### src/rtl/oram_posmap.sv
// ORAM position map: block -> leaf table with LFSR-drawn remapping and a one-deep response stage.
// Optional statistics counters are enabled by defining ORAM_POSMAP_STATS_EN.
module oram_posmap #(
    parameter int          D         = 6,
    parameter logic [15:0] LFSR_SEED = 16'hACE1
) (
    input  logic         clk,
    input  logic         rst_n,
    input  logic         req_valid,
    output logic         req_ready,
    input  logic [D-1:0] req_block,
    output logic         rsp_valid,
    input  logic         rsp_ready,
    output logic [D-2:0] rsp_old_leaf,
    output logic [D-2:0] rsp_new_leaf,
    output logic         rsp_was_empty,
    output logic [15:0]  stat_req_count,
    output logic [15:0]  stat_miss_count
);

    localparam int          N         = 1 << D;
    localparam logic [15:0] SEED      = (LFSR_SEED == 16'h0000) ? 16'hACE1 : LFSR_SEED;
    localparam logic [15:0] LFSR_MASK = 16'hB400;
    localparam logic [D-1:0] LAST_IDX = {D{1'b1}};

    typedef enum logic [1:0] {INIT, IDLE, RESP} state_t;

    state_t       state;
    logic [D-1:0] idx;
    logic [15:0]  lfsr;
    logic [N-1:0] tbl_vld;
    logic [D-2:0] tbl_leaf [N];

    logic         accept;
    logic         hit_vld;
    logic [D-2:0] old_leaf;
    logic [D-2:0] new_leaf;

    function automatic logic [15:0] lfsr_next(input logic [15:0] cur);
        lfsr_next = (cur >> 1) ^ (cur[0] ? LFSR_MASK : 16'h0000);
    endfunction

    function automatic logic [15:0] sat_inc(input logic [15:0] cur);
        sat_inc = (cur == 16'hFFFF) ? cur : cur + 16'd1;
    endfunction

    assign accept   = rst_n && (state == IDLE) && req_valid;
    assign hit_vld  = tbl_vld[req_block];
    assign new_leaf = lfsr[2*D-3:D-1];
    // An unmapped block reads a random path so its first access looks like any other.
    assign old_leaf = hit_vld ? tbl_leaf[req_block] : lfsr[D-2:0];

    always_ff @(posedge clk) begin
        if (!rst_n) begin
            lfsr <= SEED;
        end else begin
            lfsr <= lfsr_next(lfsr);
        end
    end

    always_ff @(posedge clk) begin
        if (!rst_n) begin
            state         <= INIT;
            idx           <= '0;
            req_ready     <= 1'b0;
            rsp_valid     <= 1'b0;
            rsp_old_leaf  <= '0;
            rsp_new_leaf  <= '0;
            rsp_was_empty <= 1'b0;
        end else begin
            case (state)
                INIT: begin
                    idx <= idx + 1'b1;
                    if (idx == LAST_IDX) begin
                        state     <= IDLE;
                        req_ready <= 1'b1;
                    end
                end
                IDLE: begin
                    if (req_valid) begin
                        rsp_old_leaf  <= old_leaf;
                        rsp_new_leaf  <= new_leaf;
                        rsp_was_empty <= !hit_vld;
                        state         <= RESP;
                        req_ready     <= 1'b0;
                        rsp_valid     <= 1'b1;
                    end
                end
                RESP: begin
                    if (rsp_ready) begin
                        state     <= IDLE;
                        rsp_valid <= 1'b0;
                        req_ready <= 1'b1;
                    end
                end
                default: begin
                    state     <= INIT;
                    idx       <= '0;
                    req_ready <= 1'b0;
                    rsp_valid <= 1'b0;
                end
            endcase
        end
    end

    // Leaf contents are never reset; only the valid bits are cleared, by the INIT sweep.
    always_ff @(posedge clk) begin
        if (rst_n && (state == INIT)) begin
            tbl_vld[idx] <= 1'b0;
        end else if (accept) begin
            tbl_vld[req_block]  <= 1'b1;
            tbl_leaf[req_block] <= new_leaf;
        end
    end

`ifdef ORAM_POSMAP_STATS_EN
    always_ff @(posedge clk) begin
        if (!rst_n) begin
            stat_req_count  <= '0;
            stat_miss_count <= '0;
        end else if (accept) begin
            stat_req_count <= sat_inc(stat_req_count);
            if (!hit_vld) begin
                stat_miss_count <= sat_inc(stat_miss_count);
            end
        end
    end
`else
    assign stat_req_count  = '0;
    assign stat_miss_count = '0;
`endif

endmodule

### config.mk
export PLATFORM = ihp-sg13g2
export DESIGN_NAME = oram_posmap
export DESIGN_NICKNAME = d
export VERILOG_FILES = /design/src/rtl/oram_posmap.sv
export SDC_FILE = /design/constraint.sdc
export NUM_CORES = 1
export LEC_CHECK = 0
export BUFFER_PORTS_ARGS = -buffer_cell sg13g2_buf_2
export CORE_MARGIN = 18
export CORE_UTILIZATION = 25
export DETAILED_ROUTE_END_ITERATION = 12
export PLACE_DENSITY = 0.49
export SLEW_MARGIN = 20
export SYNTH_ARGS = -nofsm -noshare
export SYNTH_HDL_FRONTEND = slang
export SYNTH_SLANG_ARGS = --single-unit
### constraint.sdc
create_clock -name clk -period 3.6 [get_ports clk]
set_input_delay 0.36 -clock clk [delete_from_list [all_inputs] [get_ports clk]]
set_output_delay 0.36 -clock clk [all_outputs]
set_load 0.01 [all_outputs]
==> metrics, run 1 <==
combinational share of power 0.031; reg-to-reg endpoint tbl_leaf[10][0]$_DFFE_PP_; cell taking the most area after synthesis dfrbpq_1; Slew Viols, Final 0; HP Class flip-flop to flip-flop; crit path time final 2.542 ns; largest family of logic cells by synthesized area multiplexers; Avg Synthesized Cell Area between 15 and 20 um2; Metal4 WL 1748 um; final hold violations 0; Die H 426.8 um; sw frac 0.1608; PwrDens 250.4 mW/mm2; CTS Buffer Depth 3; Synth Warn # 1; share of cells above drive strength 1 0.05121; Worst setup endpoint rsp_old_leaf[0]$_SDFFE_PN0P_; Slew @ Worst Pin 1.144 ns; count leader, synth dfrbpq_1; Clock Pin Slew Worst Setup and Hold Paths 0.03 ns; antenna-violating nets left 0; first-pass GRT wire length 132100 um; Startpoint Class input pin; VDD IR-drop max roughly 0.0054 V; Gate Count Post-Synth between 1500 and 2000; f_max 393.4 MHz; hold_ws 0.2524 ns; largest cells by area after synthesis dfrbpq_1 54%, mux2_1 15%, nand2_1 2.9%; initial antenna violation count 0; overall global routing resource usage 0.06507; relative slew slack 0.5437; Setup crit start req_block[1]; Psw 1.726 mW; vias in the first global route ~15000; total power 10.73 mW; Metal3 wire length approximately 46000 um; register share of total power 0.588; Setup TNS 0 ns; row count 103; P_int 8.996 mW; diode count 0; max-fanout violation count 0; most frequent cells after synthesis 420 x dfrbpq_1, 323 x mux2_1, 150 x nand2_1, 113 x o21ai_1, 106 x buf_1; CTS tree done; worst r2r src state[0]$_SDFFE_PN0P_; placed cell area 0.03989 mm2; post-synthesis simple-gate area fraction 0.1260; H-tree depth 3; Synth top area share 0.5390; fin nets 2371; CTS root buf buf_16; port buffer count 22; CTS Sinks 420; aggregate global routing overflow 0; Post-synth top flop dfrbpq_1; starting density of the core 0.2513; status complete, no violations; CP Capture Type flip-flop; Clock Skew 0.01480 ns; FILL cells slightly above 10000; Metal2 Routed Length 44530 um; mapped cell area 0.03818 mm2; Tap Cells 0; XOR/XNOR share of the synthesized area 0.001521; hpwl dp 69930 um; Final Non-Filler Cells 2363; Placeable Area 0.1519 mm2; drt total wl about 92000 um; die area 0.1821 mm2; RSZ-0062 raised after global routing false; Skew-Pair Late Insertion Delay just over 0.3 ns; largest net degree at the start of global routing 9; Final Cycle Share 0.7060; Final Cell Area 0.04285 mm2; critical path type input pin to flip-flop; Clk pwr share 0.380; Register-to-Register Path Depth 6; final setup fails 0; Via density 6.155; Placer Congestion 0.4901; Crit Path Max Fanout 8; drt first-iter violations 777; Post-Place Cells 2297; Wirelength per Cell 39.06 um; Distinct cells, synth between 40 and 50; die width 426.8 um; mux cell area share after synthesis 0.1615; Synth Register Bits 420; Reg2Reg Setup Slack 1.43 ns; via count 14540; Worst EP arrival 2.71 ns; drt pass-1 iters 5; Setup Fix Bufs, Post-CTS 0; DR DRC count 0; Leakage Power 7020 nW; CTS hold repair buffers 0; sequential area share after synthesis 0.5390; Worst EP required 3.77 ns; Ports 55; Syn-to-layout area delta 12.24%; Max-Cap Viols 0; # resized after CTS 0; post-synthesis compound-gate area fraction 0.08707; Num CTS Buffers 62
==> flip-flops by register name (all words and copies together) (netlist names) <==
signal,flops
tbl_vld,64
rsp_valid,1
tbl_leaf,320
rsp_old_leaf,5
idx,6
state,2
rsp_was_empty,1
rsp_new_leaf,5
lfsr,16
==> layout by cell type (no fill, tap or decap), types with 58 or more instances in the layout <==
master and count:
nand2_1 150, and2_1 91, tiehi 420, a21oi_1 58, buf_16 65, nor2b_1 64
buf_1 168, o21ai_1 113, dfrbpq_1 420, a22oi_1 94, mux2_1 323
==> per-layer routing <==
layer,GRT usage,part of all wire
Metal5,0,0.00024
Metal4,0,0.019
Metal3,0.1179,0.50
Metal2,0.1445,0.48
==> metrics by stage <==
stage,utilization,worst slack (ns)
after floorplan,-,2.051
after global placement,0.2626,0.7610
after detailed placement,0.2626,0.7399
after CTS,0.2820,1.097
after global routing,0.2820,0.9378
final,0.2820,1.058
==> power groups by stage <==
stage / clock, mW / combinational, mW / sequential [mW]
2_1_floorplan: 0 / 0.260 / 6.36
3_3_place_gp: 0 / 0.324 / 6.37
3_5_place_dp: 0 / 0.325 / 6.37
4_1_cts: 4.11 / 0.326 / 6.31
5_1_grt: 4.28 / 0.372 / 6.31
6_report: 4.08 / 0.333 / 6.31
==> worst min path at each step <==
stage / start / end / slack (ns) / cells after the start
floorplan: lfsr[15]$_SDFF_PN1_ / lfsr[14]$_SDFF_PN0_ / 0.25 / 1
global placement: lfsr[10]$_SDFF_PN1_ / lfsr[9]$_SDFF_PN0_ / 0.25 / 1
detailed placement: lfsr[15]$_SDFF_PN1_ / lfsr[14]$_SDFF_PN0_ / 0.26 / 1
CTS: rsp_ready / state[0]$_SDFFE_PN0P_ / 0.20 / 3
global route: lfsr[15]$_SDFF_PN1_ / lfsr[14]$_SDFF_PN0_ / 0.20 / 1
finish: lfsr[15]$_SDFF_PN1_ / lfsr[14]$_SDFF_PN0_ / 0.25 / 1
==> kinds of logic after synthesis <==
family,count (synthesis)
simple gates,542
buf+inv,301
other cells,2
flops,420
compound gates,318
mux,331
xor+xnor,4
==> critical path, stage by stage <==
cell and delay [ns]:
buf_2 0.08, buf_1 0.24, buf_1 0.23, buf_1 0.24, buf_1 0.24, buf_1 0.22, nor2b_1 0.07, a22oi_1 0.11
nand4_1 0.31, a22oi_1 0.21, and3_1 0.17, a221oi_1 0.09, nand3b_1 0.12
==> area by class of cell <==
cell class | instances | area, um2 | area share
clock buffer | 65 | 2948 | 0.06881
inverter | 37 | 215.9 | 0.005039
sequential | 420 | 20580 | 0.4802
clock inverter | 1 | 10.89 | 0.0002541
multi-input combinational | 1195 | 14360 | 0.3351
tie | 452 | 3280 | 0.07655
timing repair buffer | 193 | 1461 | 0.03409
Note: power is estimated with default switching activity, not from simulation.
==> run 2, diff against run 1 <==
--- a/config.mk
+++ b/config.mk
@@ -9,7 +9,7 @@
 export CORE_MARGIN = 18
 export CORE_UTILIZATION = 25
 export DETAILED_ROUTE_END_ITERATION = 12
-export PLACE_DENSITY = 0.49
+export PLACE_DENSITY = 0.51
 export SLEW_MARGIN = 20
 export SYNTH_ARGS = -nofsm -noshare
 export SYNTH_HDL_FRONTEND = slang
==> constraint.sdc (replaced) <==
create_clock -name clk -period 2.2 [get_ports clk]
set_input_delay 0.22 -clock clk [delete_from_list [all_inputs] [get_ports clk]]
set_output_delay 0.22 -clock clk [all_outputs]
set_load 0.01 [all_outputs]
==> metrics, run 2 (synthesized netlist as in run 1, its figures left out) <==
Die H 426.8 um (unchanged); die width 426.8 um (unchanged); share of cells above drive strength 1 0.07461 (was 0.05121); Skew-Pair Late Insertion Delay 0.30 ns (was 0.31 ns); delay-heaviest family, CP buffers and inverters (unchanged); DR DRC count 0 (unchanged); Largest Register tbl_leaf (unchanged); antenna-violating nets left 0 (unchanged); multi-input logic area 0.01436 mm2 (unchanged); Psw 2.785 mW (was 1.726 mW); f_max ~510 MHz; fin nets 2474 (was 2371); worst path bufs/invs 4 (was 6); Ports 55 (unchanged); Metal3 wire length 42840 um (was 46000 um); Worst EP required 2.37 ns (was 3.77 ns); die area 0.1821 mm2 (unchanged); worst r2r src state[0]$_SDFFE_PN0P_ (unchanged); FILL cells 9986 (was 10100); Tap Cells 0 (unchanged); Leakage Power 6982 nW (was 7020 nW); Worst EP arrival 2.15 ns (was 2.71 ns); # resized after CTS 0 (unchanged); CTS tree done (unchanged); Slew Viols, Final 0 (unchanged); VDD IR-drop max 0.01965 V (was 0.005399 V); Startpoint Class input pin (unchanged); port buffer count 22 (unchanged); RSZ-0062 raised after global routing false (unchanged); hpwl dp 69860 um (was 69930 um); largest net degree at the start of global routing 9 (unchanged); H-tree depth 3 (unchanged); reg-to-reg endpoint tbl_leaf[43][4]$_DFFE_PP_ (was tbl_leaf[10][0]$_DFFE_PP_); P_int 14.75 mW (was 8.996 mW); Register-to-Register Path Depth 7 (was 6); CTS Buffer Depth 3 (unchanged); Placer Congestion 0.4847 (was 0.4901); combinational share of power 0.033 (was 0.031); crit-path cells buf_2 > buf_2 > nor3_1 > buf_1 > buf_2 > a22oi_1 > and2_1 > a21oi_1 > nor4_1 > a221oi_1 > nand3b_1 (was buf_2 > buf_1 > buf_1 > buf_1 > buf_1 > buf_1 > nor2b_1 > a22oi_1 > nand4_1 > a22oi_1 > and3_1 > a221oi_1 > nand3b_1); Crit Path Max Fanout 8 (unchanged); Placeable Area 0.1519 mm2 (unchanged); diode count 0 (unchanged); relative slew slack 0.8206 (was 0.5437); starting density of the core 0.2513 (unchanged); hold endpoint state[0]$_SDFFE_PN0P_ (was lfsr[14]$_SDFF_PN0_); CP Capture Type flip-flop (unchanged); Syn-to-layout area delta 14.93% (was 12.24%); register share of total power 0.589 (was 0.588); WHS Path Cells 3 (was 1); final setup fails 0 (unchanged); crit path time final just under 2 ns; Slew @ Worst Pin 0.4497 ns (was 1.144 ns); Reg2Reg Setup Slack 0.33 ns (was 1.43 ns); Most common cell on crit path buf_2 (was buf_1); via count 14880 (was 14540); max-fanout violation count 0 (unchanged); FF/Latch Area 0.02058 mm2 (unchanged); commonest non-fill, non-tap cells in the layout 420 x dfrbpq_1, 420 x tiehi, 323 x mux2_1 (unchanged); Post-Place Cells 2400 (was 2297); CP max stage delay 0.35 ns (was 0.31 ns); largest registers tbl_leaf: 320 flops, tbl_vld: 64 flops, lfsr: 16 flops (unchanged); Clk pwr share 0.378 (was 0.380); status complete, no violations (unchanged); vias in the first global route 15840 (was 15480); drt first-iter violations 715 (was 777); Final Cycle Share 0.8987; total power 17.55 mW (was 10.73 mW); topmost layer with routed signal wires Metal5 (unchanged); sw frac 0.1587 (was 0.1608); Final Non-Filler Cells 2466 (was 2363); Num CTS Buffers 62 (unchanged); drt pass-1 iters 5 (unchanged); highest-delay cell along the critical path buf_1 (was nand4_1); HP Class input pin to flip-flop (was flip-flop to flip-flop); Largest register FFs 320 (unchanged); first-pass GRT wire length 129900 um (was 132100 um); row count 103 (unchanged); Metal2 Routed Length 44220 um (was 44530 um); Clock Skew 0.01196 ns (was 0.01480 ns); worst hold start rsp_ready (was lfsr[15]$_SDFF_PN1_); overall global routing resource usage 0.06304 (was 0.06507); Setup Fix Bufs, Post-CTS 0 (unchanged); CTS hold repair buffers 0 (unchanged); Wirelength per Cell 36.49 um (was 39.06 um); initial antenna violation count 0 (unchanged); Via density 6.036 (was 6.155); drt total wl 90000 um (was 92300 um); CTS root buf buf_16 (unchanged); Clock Pin Slew Worst Setup and Hold Paths 0.03 ns (about the same); final hold violations 0 (unchanged); PwrDens 399.9 mW/mm2 (was 250.4 mW/mm2); Max-Cap Viols 0 (unchanged); critical path type input pin to flip-flop (unchanged); aggregate global routing overflow 0 (unchanged); Metal4 WL 2533 um (was 1748 um); CTS Sinks 420 (unchanged)
==> run 2: power groups by stage <==
stage          combinational (mW)  sequential (mW)  clock, mW
2_1_floorplan               0.425             10.4          0
3_3_place_gp                0.563             10.4          0
3_5_place_dp                0.566             10.4          0
4_1_cts                     0.567             10.3       6.68
5_1_grt                     0.644             10.3       6.97
6_report                    0.583             10.3       6.63
==> run 2: layer usage <==
layer,vias up,GRT usage
Metal1,7581,-
Metal4,17,0.001028
Metal3,322,0.1102
Metal5,-,0.0007960
Metal2,6964,0.1429
==> run 2: worst reg2reg max path, delay by kind of cell, from the launching register on <==
| family | cells | stage delay, ns |
|---|---|---|
| buf+inv | 1 | 0.23 |
| flops | 1 | 0.19 |
| mux | 1 | 0.25 |
| simple gates | 5 | 1.09 |
==> run 2: per-stage QoR <==
step           hold slack, ns  TNS (ns)  setup WS, ns  utilization  cell area, um2
2_1_floorplan          0.2490         0        0.7906            -           41440
3_3_place_gp           0.2563   -0.1334       -0.1219       0.2693           40920
3_5_place_dp           0.2562   -0.1534       -0.1119       0.2693           40920
4_1_cts               0.08285         0        0.2264       0.2888           43880
5_1_grt               0.08552         0        0.1595       0.2888           43880
6_report               0.1319         0        0.2229       0.2888           43880
==> run 2: how the worst max path moves through the flow <==
stage	end	cells after the start	start	slack (ns)
floorplan	rsp_old_leaf[3]$_SDFFE_PN0P_	9	req_block[2]	0.79
global placement	rsp_old_leaf[1]$_SDFFE_PN0P_	11	req_block[2]	-0.12
global route	rsp_old_leaf[0]$_SDFFE_PN0P_	11	req_block[2]	0.16
CTS	rsp_old_leaf[1]$_SDFFE_PN0P_	11	req_block[2]	0.23
finish	rsp_old_leaf[1]$_SDFFE_PN0P_	11	req_block[2]	0.22
detailed placement	rsp_old_leaf[1]$_SDFFE_PN0P_	11	req_block[2]	-0.11
==> run 2: area by class of cell <==
cell class,instances,area share
clock buffers,65,0.06719
clock inverters,1,0.0002481
inverters,37,0.004921
multi-input cells,1195,0.3272
flip-flops and latches,420,0.4689
tie cells,452,0.07476
repair buffers,296,0.05673
==> run 3, diff against run 2 <==
--- a/config.mk
+++ b/config.mk
@@ -5,9 +5,11 @@
 export SDC_FILE = /design/constraint.sdc
 export NUM_CORES = 1
 export LEC_CHECK = 0
+export ABC_AREA = 1
 export BUFFER_PORTS_ARGS = -buffer_cell sg13g2_buf_2
 export CORE_MARGIN = 18
 export CORE_UTILIZATION = 25
+export CTS_BUF_LIST = sg13g2_buf_4 sg13g2_buf_8
 export DETAILED_ROUTE_END_ITERATION = 12
 export PLACE_DENSITY = 0.51
 export SLEW_MARGIN = 20
==> metrics, run 3 <==
count leader, synth nand2_1 (was dfrbpq_1); CP Capture Type flip-flop (unchanged); die area 0.1842 mm2 (was 0.1821 mm2); final hold violations 0 (unchanged); Clock Pin Slew Worst Setup and Hold Paths 0.03 ns (about the same); highest-delay cell along the critical path dfrbpq_1 (was buf_1); Reg2Reg Setup Slack 0.26 ns (was 0.33 ns); Skew-Pair Late Insertion Delay 0.34 ns (was 0.30 ns); critical path type flip-flop to flip-flop (was input pin to flip-flop); Tap Cells 0 (unchanged); Synth Register Bits 420 (unchanged); CTS tree done (unchanged); Num CTS Buffers 62 (unchanged); Leakage Power 6974 nW (was 6982 nW); drt total wl 85590 um (was 90000 um); cell taking the most area after synthesis dfrbpq_1 (unchanged); largest net degree at the start of global routing 9 (unchanged); Crit Path Max Fanout 8 (unchanged); Final Non-Filler Cells 3151 (was 2466); overall global routing resource usage 0.05999 (was 0.06304); sw frac 0.1622 (was 0.1587); hpwl dp 65710 um (was 69860 um); status complete, no violations (unchanged); fin nets 3156 (was 2474); drt pass-1 iters 4 (was 5); Placeable Area 0.1529 mm2 (was 0.1519 mm2); port buffer count 22 (unchanged); RSZ-0062 raised after global routing false (unchanged); # resized after CTS 0 (unchanged); post-synthesis simple-gate area fraction 0.2334 (was 0.1260); Synth Warn # 1 (unchanged); drt first-iter violations 667 (was 715); Final Util 0.2817 (was 0.2888); Setup TNS 0 ns (unchanged); Via density 5.427 (was 6.036); Slew @ Worst Pin 0.5446 ns (was 0.4497 ns); relative slew slack 0.7828 (was 0.8206); Placer Congestion 0.4376 (was 0.4847); WHS Path Cells 2 (was 3); Ports 55 (unchanged); Worst EP required 2.40 ns (was 2.37 ns); commonest non-fill, non-tap cell in the layout nand2_1; mux cell area share after synthesis 0 (was 0.1615); HP Class input pin to flip-flop (unchanged); Worst EP arrival 2.15 ns (about the same); final setup fails 0 (unchanged); Final Cycle Share 0.8839 (was 0.8987); H-tree depth 3 (unchanged); Max-Cap Viols 0 (unchanged); sequential area share after synthesis 0.5324 (was 0.5390); die width 429.2 um (was 426.8 um); Distinct cells, synth 28 (was 42); Clock Skew 0.01491 ns (was 0.01196 ns); Clk pwr share 0.275 (was 0.378); worst hold start rst_n (was rsp_ready); Synth top area share 0.5324 (was 0.5390); Largest register FFs 320 (unchanged); vias in the first global route 17490 (was 15840); Gate Count Post-Synth 2584 (was 1918); Register-to-Register Path Depth 12 (was 7); P_int 12.72 mW (was 14.75 mW); Setup Fix Bufs, Post-CTS 0 (unchanged); max-fanout violation count 0 (unchanged); Avg Synthesized Cell Area 14.96 um2 (was 19.91 um2); Final Cell Area 0.04306 mm2 (was 0.04388 mm2); starting density of the core 0.2528 (was 0.2513); Slew Viols, Final 0 (unchanged); Syn-to-layout area delta 11.42% (was 14.93%); via count 17100 (was 14880); largest registers tbl_leaf: 320 flops, tbl_vld: 64 flops, lfsr: 16 flops (unchanged); VDD IR-drop max 0.01644 V (was 0.01965 V); combinational share of power 0.037 (was 0.033); share of cells above drive strength 1 0.07172 (was 0.07461); post-synthesis compound-gate area fraction 0.1309 (was 0.08707); initial antenna violation count 0 (unchanged); crit-path cells inv_1 > nor2_2 > inv_1 > nor2_2 > inv_4 > nor2_2 > buf_8 > buf_1 > buf_1 > nand3_1 > buf_1 > o21ai_1 (was buf_2 > buf_2 > nor3_1 > buf_1 > buf_2 > a22oi_1 > and2_1 > a21oi_1 > nor4_1 > a221oi_1 > nand3b_1); CTS Buffer Depth 3 (unchanged); antenna-violating nets left 0 (unchanged); CTS root buf buf_8 (was buf_16); worst r2r src state[0]$_SDFFE_PN0P_ (unchanged); XOR/XNOR share of the synthesized area 0 (was 0.001521); commonest non-fill, non-tap cells in the layout 858 x nand2_1, 528 x o21ai_1, 420 x dfrbpq_1, 420 x tiehi, 220 x buf_1 (was 420 x dfrbpq_1, 420 x tiehi, 323 x mux2_1); DR DRC count 0 (unchanged); CTS hold repair buffers 0 (unchanged); most frequent cells after synthesis 858 x nand2_1, 528 x o21ai_1, 420 x dfrbpq_1, 188 x inv_1, 115 x nor2_1 (was 420 x dfrbpq_1, 323 x mux2_1, 150 x nand2_1, 113 x o21ai_1, 106 x buf_1); register share of total power 0.688 (was 0.589); Post-Place Cells 3082 (was 2400); row count 103 (unchanged); Setup crit start state[0]$_SDFFE_PN0P_ (was req_block[2]); crit path time final 1.945 ns (was 1.977 ns); mapped cell area 0.03865 mm2 (was 0.03818 mm2); Psw 2.465 mW (was 2.785 mW); largest cells by area after synthesis dfrbpq_1 53%, nand2_1 16%, o21ai_1 12% (was dfrbpq_1 54%, mux2_1 15%, nand2_1 2.9%); hold_ws 0.08494 ns (was 0.1319 ns); Post-synth top flop dfrbpq_1 (unchanged); diode count 0 (unchanged); f_max 514.3 MHz (was 505.8 MHz); Largest Register tbl_leaf (unchanged); aggregate global routing overflow 0 (unchanged); CP max stage delay 0.22 ns (was 0.35 ns); Die H 429.2 um (was 426.8 um); Startpoint Class flip-flop (was input pin); first-pass GRT wire length 126800 um (was 129900 um); Wirelength per Cell 27.16 um (was 36.49 um); placed cell area 0.04150 mm2 (was 0.04092 mm2); CTS Sinks 420 (unchanged); PwrDens 352.8 mW/mm2 (was 399.9 mW/mm2); largest family of logic cells by synthesized area simple AND/OR/NAND/NOR gates (was multiplexers)
## run 3: cell count changes after synthesis, sizes merged, moves of 36 or more
cell	change
a21oi	-36
a221oi	-42
a22oi	-91
and2	-91
inv	+158
mux2	-323
nand2	+737
nand2b	-49
nand3	+61
nor2	+71
nor2b	-46
o21ai	+415
## run 3: final cells by class
| class | count | area [um2] |
|---|---|---|
| multi-input cells | 1721 | 14080 |
| clock buffers | 65 | 1533 |
| clock inverters | 4 | 21.77 |
| fillers | 10520 | 109800 |
| inverters | 195 | 1114 |
| tie cells | 452 | 3280 |
| repair buffers | 294 | 2457 |
| flip-flops and latches | 420 | 20580 |
## run 3: cells by family after synthesis
family | after synthesis
buffers and inverters | 441
other | 2
AO/OA/AOI/OAI | 556
AND/OR/NAND/NOR | 1165
flip-flops | 420
## run 3: per-layer routing
layer | wire, um | share of wire | GRT usage
Metal3 | 40750 | 0.48 | 0.1045
Metal4 | 1356 | 0.016 | 0.001044
Metal2 | 43490 | 0.51 | 0.1372
Metal5 | 0 | 0 | 0
## run 3: worst paths after layout
check | to
worst max-delay path | tbl_leaf[47][3]$_DFFE_PP_
worst min-delay path | lfsr[0]$_SDFF_PN1_
worst max register to register | tbl_leaf[47][3]$_DFFE_PP_
worst min register to register | lfsr[8]$_SDFF_PN0_
## run 3: stage by stage
stage | worst slack [ns] | power, mW
3_5_place_dp | 0.1522 | 11.12
5_1_grt | 0.01423 | 15.63
2_1_floorplan | 0.8291 | 10.95
6_report | 0.2554 | 15.19
4_1_cts | 0.2150 | 15.25
3_3_place_gp | 0.1486 | 11.12
## run 3: power by group through the flow
stage	registers (mW)	clock network, mW	logic, mW
floorplan	10.5	0	0.407
CTS	10.4	4.25	0.559
global route	10.4	4.54	0.636
detailed placement	10.6	0	0.557
finish	10.5	4.18	0.560
global placement	10.6	0	0.555
## run 3: critical path: cells and delay by family, from the launching register on
kind / cells / cell delay [ns]
AND/OR/NAND/NOR: 4 / 0.52
flip-flops: 1 / 0.22
AO/OA/AOI/OAI: 1 / 0.12
buffers and inverters: 7 / 0.94
